$ cat config.mk
export PLATFORM = ihp-sg13g2
export DESIGN_NAME = ctech_lib_cdc_req_ack_src
export DESIGN_NICKNAME = d
export VERILOG_FILES = /design/src/rtl/ctech_lib_cdc_req_ack_src.sv
export SDC_FILE = /design/constraint.sdc
export NUM_CORES = 1
export LEC_CHECK = 0
export BUFFER_PORTS_ARGS = -buffer_cell sg13g2_buf_4
export CAP_MARGIN = 20
export CELL_PAD_IN_SITES_DETAIL_PLACEMENT = 0
export CELL_PAD_IN_SITES_GLOBAL_PLACEMENT = 2
export CORE_AREA = 20 20 83 86
export CTS_CLUSTER_DIAMETER = 60
export DETAILED_ROUTE_END_ITERATION = 12
export DIE_AREA = 0 0 103 106
export GPL_ROUTABILITY_DRIVEN = 0
export GPL_TIMING_DRIVEN = 0
export PLACE_DENSITY = 0.5
export REMOVE_ABC_BUFFERS = 1
export SLEW_MARGIN = 10
export SYNTH_ARGS = -nofsm -noshare
export SYNTH_HDL_FRONTEND = slang
export SYNTH_SLANG_ARGS = --single-unit
export TNS_END_PERCENT = 20
$ cat constraint.sdc
create_clock -name clk -period 0.8 [get_ports clk]
set_input_delay 0.2 -clock clk [delete_from_list [all_inputs] [get_ports clk]]
set_output_delay 0.2 -clock clk [all_outputs]
set_load 0.005 [all_outputs]
$ cat src/rtl/ctech_lib_cdc_req_ack_src.sv
// Source-side controller for a 4-phase req/ack clock-domain crossing.
// A word taken on the valid/ready port is held on xdata while xreq is raised.
// The destination ack is brought into clk through a 2-flop double-sync.
// xreq drops once the synchronised ack is seen high. The controller then waits
// for the synchronised ack to return low, and signals completion with a
// one-cycle done pulse.
// A per-phase cycle counter flags hung handshakes on the sticky timeout_err.
module ctech_lib_cdc_req_ack_src #(
  parameter int WIDTH       = 1,
  parameter int TIMEOUT_CYC = 0
) (
  input  logic             clk,
  input  logic             rstb,
  input  logic             in_valid,
  input  logic [WIDTH-1:0] in_data,
  output logic             in_ready,
  output logic             xreq,
  output logic [WIDTH-1:0] xdata,
  input  logic             xack,
  output logic             done,
  output logic             timeout_err,
  input  logic             err_clr
);

  // Phase counter has one bit of headroom so it can run past TIMEOUT_CYC and saturate.
  localparam int CNT_W = $clog2(TIMEOUT_CYC + 1) + 1;
  localparam logic [CNT_W-1:0] CNT_MAX = {CNT_W{1'b1}};
  localparam logic [CNT_W-1:0] CNT_LIM = CNT_W'(TIMEOUT_CYC);
  localparam logic [CNT_W-1:0] CNT_ONE = CNT_W'(1);

  typedef enum logic [1:0] {
    ST_IDLE   = 2'd0,
    ST_REQ_HI = 2'd1,
    ST_REQ_LO = 2'd2
  } state_e;

  state_e           state_q, state_d;
  logic             in_ready_q, in_ready_d;
  logic             xreq_q, xreq_d;
  logic [WIDTH-1:0] xdata_q, xdata_d;
  logic             done_q, done_d;
  logic             err_q, err_d;
  logic [CNT_W-1:0] cnt_q, cnt_d;
  logic             ack_meta_q;
  logic             ack_s_q;
  logic             err_set_s;

  // Double-sync of the asynchronous destination ack into clk.
  always_ff @(posedge clk or negedge rstb) begin
    if (!rstb) begin
      ack_meta_q <= 1'b0;
      ack_s_q    <= 1'b0;
    end else begin
      ack_meta_q <= xack;
      ack_s_q    <= ack_meta_q;
    end
  end

  // Next-state logic for the handshake FSM and its registered outputs.
  always_comb begin
    state_d = state_q;
    xreq_d  = xreq_q;
    xdata_d = xdata_q;
    done_d  = 1'b0;
    case (state_q)
      ST_IDLE: begin
        // The ack is ignored here; only an offered word starts a transfer.
        if (in_valid) begin
          xdata_d = in_data;
          xreq_d  = 1'b1;
          state_d = ST_REQ_HI;
        end else begin
          state_d = ST_IDLE;
        end
      end
      ST_REQ_HI: begin
        if (ack_s_q) begin
          xreq_d  = 1'b0;
          state_d = ST_REQ_LO;
        end else begin
          state_d = ST_REQ_HI;
        end
      end
      ST_REQ_LO: begin
        if (!ack_s_q) begin
          done_d  = 1'b1;
          state_d = ST_IDLE;
        end else begin
          state_d = ST_REQ_LO;
        end
      end
      default: begin
        xreq_d  = 1'b0;
        state_d = ST_IDLE;
      end
    endcase
    in_ready_d = (state_d == ST_IDLE);
  end

  // Phase counter: zero in IDLE and on every transition, otherwise saturating count.
  always_comb begin
    cnt_d = cnt_q;
    if ((state_q == ST_IDLE) || (state_d != state_q)) begin
      cnt_d = {CNT_W{1'b0}};
    end else if (cnt_q != CNT_MAX) begin
      cnt_d = cnt_q + CNT_ONE;
    end else begin
      cnt_d = cnt_q;
    end
  end

  // Sticky timeout flag: sets on the edge that completes TIMEOUT_CYC cycles in a phase;
  // a set outranks a simultaneous clear.
  always_comb begin
    err_set_s = (TIMEOUT_CYC != 0) && (state_q != ST_IDLE) &&
                (state_d == state_q) && (cnt_d == CNT_LIM);
    if (err_set_s) begin
      err_d = 1'b1;
    end else if (err_clr) begin
      err_d = 1'b0;
    end else begin
      err_d = err_q;
    end
  end

  // State and output registers.
  always_ff @(posedge clk or negedge rstb) begin
    if (!rstb) begin
      state_q    <= ST_IDLE;
      in_ready_q <= 1'b1;
      xreq_q     <= 1'b0;
      xdata_q    <= {WIDTH{1'b0}};
      done_q     <= 1'b0;
      err_q      <= 1'b0;
      cnt_q      <= {CNT_W{1'b0}};
    end else begin
      state_q    <= state_d;
      in_ready_q <= in_ready_d;
      xreq_q     <= xreq_d;
      xdata_q    <= xdata_d;
      done_q     <= done_d;
      err_q      <= err_d;
      cnt_q      <= cnt_d;
    end
  end

  assign in_ready    = in_ready_q;
  assign xreq        = xreq_q;
  assign xdata       = xdata_q;
  assign done        = done_q;
  assign timeout_err = err_q;

endmodule

# Word-level counts from Yosys, hierarchy flattened
# Index checks and enable logic that the tools add are counted.
# totals
ff_bits,8
input_bits,6
out_inout_bits,5
elab_cells,25
# classes
eq_ne,4
muxes,9
bitwise,1
reduce_logical,4
# ops
operator,n
$pmux W2 S3,1
$mux W1,5
$logic_not A2 Y1,2
$mux W2,2
$ne A2 B2 Y1 const B,2
$pmux W1 S3,1
$reduce_and A3 Y1,1
$eq A2 B1 Y1 const B,1
$eq A2 B2 Y1 const B,1
$reduce_and A2 Y1,1
$not A1 Y1,1

# Longest topological paths before layout
# Gate-level depths: netlist of the first run.
# logic_depth
depth_word,3
mapped_depth,3
ltp_nobuf,3

# Worst setup path after synthesis of the first run
# No wires, ideal clock.
# synth_timing
kind,reg-to-reg
start,register state_q[0]
end,"register xdata_q, in the netlist xdata"
setup_time_ns,0.122
t_arrival_ns,0.510
required_time_ns,0.678
path_slack_ns,0.168
path_stages_with_launch,4
path_buffers,0
synth_period_minus_slack_ns,0.632
path_cell_list,dfrbpq_1 -> inv_4 -> and3_1 -> mux2_1
# synth_via
elab_chain_cells,2
# synth_rtl
element,line_no,source
start: declaration,37,"state_e state_q, state_d;"
start signal: assignment,137,state_q <= state_d;
$logic_not A2 Y1,65,case (state_q)
$reduce_and A2 Y1 (no source line),n/a,
end signal: assignment,132,xdata_q <= {WIDTH{1'b0}};
end signal: assignment,140,xdata_q <= xdata_d;
end: declaration,40,"logic [WIDTH-1:0] xdata_q, xdata_d;"
# No other way between the ends.
# A chain may end at the register's enable or synchronous reset.

# Final worst setup path of the first run
# Ends and elaborated chain as after synthesis.

==> impl_metrics.toml, run 1 <==
[timing]
timing_hold_violations_final = 0
final-max-slew-violation-count = 0
layout_min_cycle_time_ps = 668
report.final.setup_viol = 0
drv_fanout = 0
finalClockSkew_ps = 1.12
worst_slew_margin_relative_to_its_limit_pct = 94.9
timing.hold.ws_ps = 136
setup-tns-final_ps = 0
worst-slew-pin-transition_ps = 127
final.period_utilization_pct = 83.5
maxClockFrequency_mhz = 1500
rsz0062_at_grt = "false"

[logic_synthesis]
synth.yosys.warnings = 1
synth_top_cell_by_area = "dfrbpq_1"
seq_area_frac_synth_pct = 69.0
library_cell_with_the_highest_instance_count_after_synthesis = "dfrbpq_1"
postSynthAreaPerCell_sq_um = 21.0
syn-cell-area_sq_um = 568
netlist.area_leader.share_pct = 69.0
ys_types = 16
yosys-top-cells-count = "8 x dfrbpq_1, 3 x a21oi_1, 2 x inv_1, 2 x nor2_1"
synthCells = 27
synth_register_bits = 8
dominantRegCellSynth = "dfrbpq_1"
netlist_top_cells_area = "dfrbpq_1 69%, a21oi_1 4.8%, mux2_1 3.2%"

[floorplan]
fp.dieW_um = 103
floorplan.die_area_sq_um = 10900
placeableCoreArea_sq_um = 3770
rows = 16
num_tap_cells = 0
height_of_the_die_um = 106
start_util_pct = 15.0
io-pin-count = 11

[place]
port_buffers = 8
place.detailed.hpwl_um = 712
dpl_cell_area_sq_um = 677

[critical_path]
critPathMaxFanout = 5
criticalPathCategory = "flip-flop to flip-flop"
setup.reg_to_reg.worst_slack_ps = 130
worst_path_max_delay_cell = "dfrbpq_1"
ordered_cell_list_for_the_critical_path = "inv_4, and3_1, mux2_1"
reg2reg_to = "xdata"
worst_setup_path_end_kind = "flip-flop"
critPathRequiredTime_ps = 840
worst_ep_arrival_time_ps = 700
r2r_start = "state_q[0]"
critical_path.top_delay_family = "flip-flops"
worstPathBufferInverterCount = 1
worst_path_largest_cell_delay_ps = 240
critical_path_depth_in_cells = 3
critical_path.endpoint = "xdata"
ff2ff_path_depth = 3
worst_setup_path_start_kind = "flip-flop"
startpoint = "state_q[0]"

[flow_run]
maxCapViolCount = 0

[drt]
detail_route.wirelength_um = 867
drtIter0Drc = 14
wl_per_cell_um = 23.4
dr.pass1.iters = 2
routed_via_density = 5.19
antenna_left = 0
drc = 0
dr_total_vias = 192

[clocking]
tritoncts_buffers = 3
cts-root-buf = "buf_2"
worst_skew_pair.late_latency_ps = 150
clock_tree_from_tritoncts = "done"
cts_max_level = 1
ctsResizeCount = 0
postCtsSetupBuffers = 0
cts.sinks = 8
clkTransAtPathRegs_ps = 50
holdBufCountCts = 0
maximum_root_to_sink_buffer_count = 2

[finish]
post-route-cell-area_sq_um = 704
flow.area_growth_from_synthesis_pct = 24.0
final_layout_size_suffix_gt1_share_pct = 35.1
finish.net_count = 45
num_antenna_cells = 0
final.fill_count = 276

[global_routing]
largest_net_degree_at_the_start_of_global_routing = 9
antenna_violations_before_repair = 0
first_global_vias = 231
first_pass_grt_wire_length_um = 1350
grt-ovfl-total = 0
grtUsageTotal_pct = 1.27

[pwr]
ir_worst_vdd_mv = 8.44
pwr_density_nw_per_um2 = 1740
power_leakage_nw = 195

[hold_path]
hold_path_class = "input port to flip-flop"

[run_status]
status = "finished clean"
[per-layer routing]
| metal | up-vias | share of wire, % | GRT usage, % | wire length (um) |
|---|---|---|---|---|
| Metal1 | 112 | - | - | - |
| Metal2 | 80 | 34 | 1.61 | 294 |
| Metal3 | 0 | 66 | 3.19 | 573 |
| Metal4 | 0 | 0 | 0 | 0 |
| Metal5 | - | 0 | 0 | 0 |
[sequential cells by signal, indices dropped and copies added, names as in the netlist]
register    cells
xreq            1
ack_meta_q      1
done            1
xdata           1
state_q         2
ack_s_q         1
in_ready        1
[how the worst min path moves through the flow]
| stage | depth (start not counted) | slack [ps] | endpoint | from |
|---|---|---|---|---|
| after detailed placement | 0 | 190 | ack_s_q | ack_meta_q |
| after CTS | 1 | 130 | ack_meta_q | xack |
| after global routing | 1 | 120 | ack_meta_q | xack |
| final | 1 | 140 | ack_meta_q | xack |
| after floorplan | 0 | 180 | ack_s_q | ack_meta_q |
| after global placement | 0 | 190 | ack_s_q | ack_meta_q |
[final cells by class]
class | count | area [sq um] | share of cell area [%]
Tie cell | 1 | 7.26 | 1.03
Multi-Input combinational cell | 13 | 132 | 18.8
Clock buffer | 3 | 27.2 | 3.87
Timing Repair Buffer | 8 | 116 | 16.5
Sequential cell | 8 | 392 | 55.7
Inverter | 4 | 29.0 | 4.12
[metrics by stage]
step	std cells	utilization [%]	power (W)	setup WS [ps]
after global routing	37	18.7	0.00130	90.2
after global placement	34	17.9	0.00110	116
final	37	18.7	0.00123	132
after floorplan	26	-	0.000940	168
after CTS	37	18.7	0.00125	130
after detailed placement	34	17.9	0.00109	129
[cell usage in the layout, fill, tap and decap left out]
cell type / count
a21oi_1: 3
mux2_1: 1
dfrbpq_1: 8
xnor2_1: 1
inv_1: 2
inv_4: 1
tielo: 1
inv_2: 1
and3_1: 1
a22oi_1: 1
nand2_1: 1
nor2_1: 2
buf_4: 8
o21ai_1: 1
nor3_1: 1
buf_2: 3
nor2b_1: 1
[cell families after synthesis]
family,synth area share [%]
buffers and inverters,6.39
AOI/OAI and AO/OA,8.30
other,1.28
xor gates and xnor gates,2.56
and+or+nand+nor,9.27
muxes,3.20
DFF,69.0
[where the power goes]
part	switching, W	internal (W)	total, W
clock	0.0000780	0.0000739	0.000152
combinational	0.000105	0.000174	0.000279
sequential	0.0000724	0.000725	0.000797
(Power assumes the default switching activity.)
==> inputs of run 2 (changes only) <==
--- a/config.mk
+++ b/config.mk
@@ -5,6 +5,7 @@
 export SDC_FILE = /design/constraint.sdc
 export NUM_CORES = 1
 export LEC_CHECK = 0
+export ABC_AREA = 1
 export BUFFER_PORTS_ARGS = -buffer_cell sg13g2_buf_4
 export CAP_MARGIN = 20
 export CELL_PAD_IN_SITES_DETAIL_PLACEMENT = 0
@@ -15,7 +16,7 @@
 export DIE_AREA = 0 0 103 106
 export GPL_ROUTABILITY_DRIVEN = 0
 export GPL_TIMING_DRIVEN = 0
-export PLACE_DENSITY = 0.5
+export PLACE_DENSITY = 0.49
 export REMOVE_ABC_BUFFERS = 1
 export SLEW_MARGIN = 10
 export SYNTH_ARGS = -nofsm -noshare
==> run 2 against run 1 <==
Non-clock buffer count stayed put. Hold slack worse by 3.4 ps. Clock power is 3% higher. Clock-buffer cell count stayed put. Cell area is 0.26% lower. Flip-flop and latch count stayed put. Critical path type is now flip-flop to primary output. Largest power group unchanged. Highest routed layer unchanged.
==> impl_metrics.toml, run 2 <==
[critical_path]
ordered_cell_list_for_the_critical_path = "buf_4"
critical_path.top_delay_family = "flip-flops"
worst_ep_arrival_time_ps = 430
criticalPathCategory = "flip-flop to primary output"
worst_path_max_delay_cell = "dfrbpq_1"
critPathRequiredTime_ps = 600
worst_setup_path_start_kind = "flip-flop"
critPathMaxFanout = 2
worst_path_largest_cell_delay_ps = 190
worst_setup_path_end_kind = "primary output"
worstPathBufferInverterCount = 1

[place]
place.detailed.hpwl_um = 716
place.detailed.instances = 37
port_buffers = 8

[timing]
report.final.setup_viol = 0
setup-tns-final_ps = 0
layout_min_cycle_time_ps = 633
final-max-slew-violation-count = 0
final.period_utilization_pct = 79.2
timing.hold.ws_ps = 132
worst_slew_margin_relative_to_its_limit_pct = 95.3
timing_hold_violations_final = 0
drv_fanout = 0
rsz0062_at_grt = "false"
maxClockFrequency_mhz = 1580
finalClockSkew_ps = 2.81
worst-slew-pin-transition_ps = 117

[drt]
drtIter0Drc = 1
drc = 0
detail_route.wirelength_um = 879
wl_per_cell_um = 22.0
routed_via_density = 4.95
dr_total_vias = 198
dr.pass1.iters = 2
antenna_left = 0

[logic_synthesis]
ys_types = 12
yosys-top-cells-count = "8 x dfrbpq_1, 6 x inv_1, 5 x nand2_1, 2 x nor2_1, 2 x nor3_1"
synth.yosys.warnings = 1
seq_area_frac_synth_pct = 69.2
syn-cell-area_sq_um = 566
postSynthAreaPerCell_sq_um = 18.9
synthCells = 30
synth_top_cell_by_area = "dfrbpq_1"
netlist_top_cells_area = "dfrbpq_1 69%, nand2_1 6.4%, inv_1 5.8%"
synth_register_bits = 8
netlist.area_leader.share_pct = 69.2
library_cell_with_the_highest_instance_count_after_synthesis = "dfrbpq_1"
dominantRegCellSynth = "dfrbpq_1"

[finish]
largest_register_ffs = 2
flow.area_growth_from_synthesis_pct = 24.0
num_antenna_cells = 0
registers.top_by_ff_count = "state_q"
finish.cell_count_without_fillers = 40
final_layout_size_suffix_gt1_share_pct = 30.0
mostFrequentLayoutCells = "8 x dfrbpq_1, 8 x buf_4, 6 x inv_1, 5 x nand2_1, 3 x buf_2"
finish.net_count = 48

[clocking]
cts_max_level = 1
cts-root-buf = "buf_2"
worst_skew_pair.late_latency_ps = 150
holdBufCountCts = 0
clkTransAtPathRegs_ps = 50
postCtsSetupBuffers = 0
tritoncts_buffers = 3
maximum_root_to_sink_buffer_count = 2
clock_tree_from_tritoncts = "done"
ctsResizeCount = 0
cts.sinks = 8

[floorplan]
fp.dieW_um = 103
io-pin-count = 11
rows = 16
height_of_the_die_um = 106
num_tap_cells = 0
floorplan.die_area_sq_um = 10900
placeableCoreArea_sq_um = 3770
start_util_pct = 15.0

[pwr]
total_power_w = 0.00121
ir_worst_vdd_mv = 3.55
pwr_density_nw_per_um2 = 1730
power_leakage_nw = 194

[global_routing]
grtUsageTotal_pct = 1.43
largest_net_degree_at_the_start_of_global_routing = 9
first_global_vias = 231
first_pass_grt_wire_length_um = 1500
grt-ovfl-total = 0
antenna_violations_before_repair = 0

[run_status]
status = "finished clean"

[flow_run]
maxCapViolCount = 0

[hold_path]
hold_path_class = "input port to flip-flop"
[run 2: metrics by stage]
stage	setup WS, ps	utilization (%)	cell area [sq um]
after global routing	111	18.6	702
after detailed placement	152	17.9	675
final	167	18.6	702
after floorplan	256	-	559
after global placement	147	17.9	675
after CTS	150	18.6	702
[run 2: metal layers]
metal / vias to the layer above / wire length (um) / GRT usage, % / share of wire, %
Metal2: 83 / 487 / 3.63 / 55
Metal3: 0 / 391 / 2.27 / 44
Metal4: 0 / 0 / 0 / 0
Metal5: - / 0 / 0 / 0
Metal1: 115 / - / - / -
[run 2: layout make-up]
| class | instances | area (sq um) |
|---|---|---|
| clock buffers | 3 | 27.2 |
| fillers | 278 | 3070 |
| tie cells | 1 | 7.26 |
| inverters | 6 | 32.7 |
| multi-input cells | 14 | 127 |
| repair buffers | 8 | 116 |
| flip-flops and latches | 8 | 392 |
[run 2: final timing paths]
check,start,to,slack (ps),cells after the start
setup / recovery,xreq,xreq,170,1
min in group asynchronous,rstb,ack_meta_q,260,1
max in group asynchronous,rstb,in_ready,510,1
hold / removal,xack,ack_meta_q,130,1
hold reg to reg,ack_meta_q,ack_s_q,200,0
setup reg to reg,state_q[0],in_ready,190,4
[run 2: cell families after synthesis]
family / after synthesis / synth area share, %
other cells: 1 / 1.28
simple gates: 12 / 18.3
buf+inv: 7 / 7.05
xor+xnor: 1 / 2.56
compound gates: 1 / 1.60
flops: 8 / 69.2
[run 2: where the power goes]
group | internal, W | switching [W] | total, W
clock network | 0.0000740 | 0.0000818 | 0.000156
registers | 0.000729 | 0.0000660 | 0.000795
logic | 0.000157 | 0.000107 | 0.000263
total | 0.000960 | 0.000254 | 0.00121
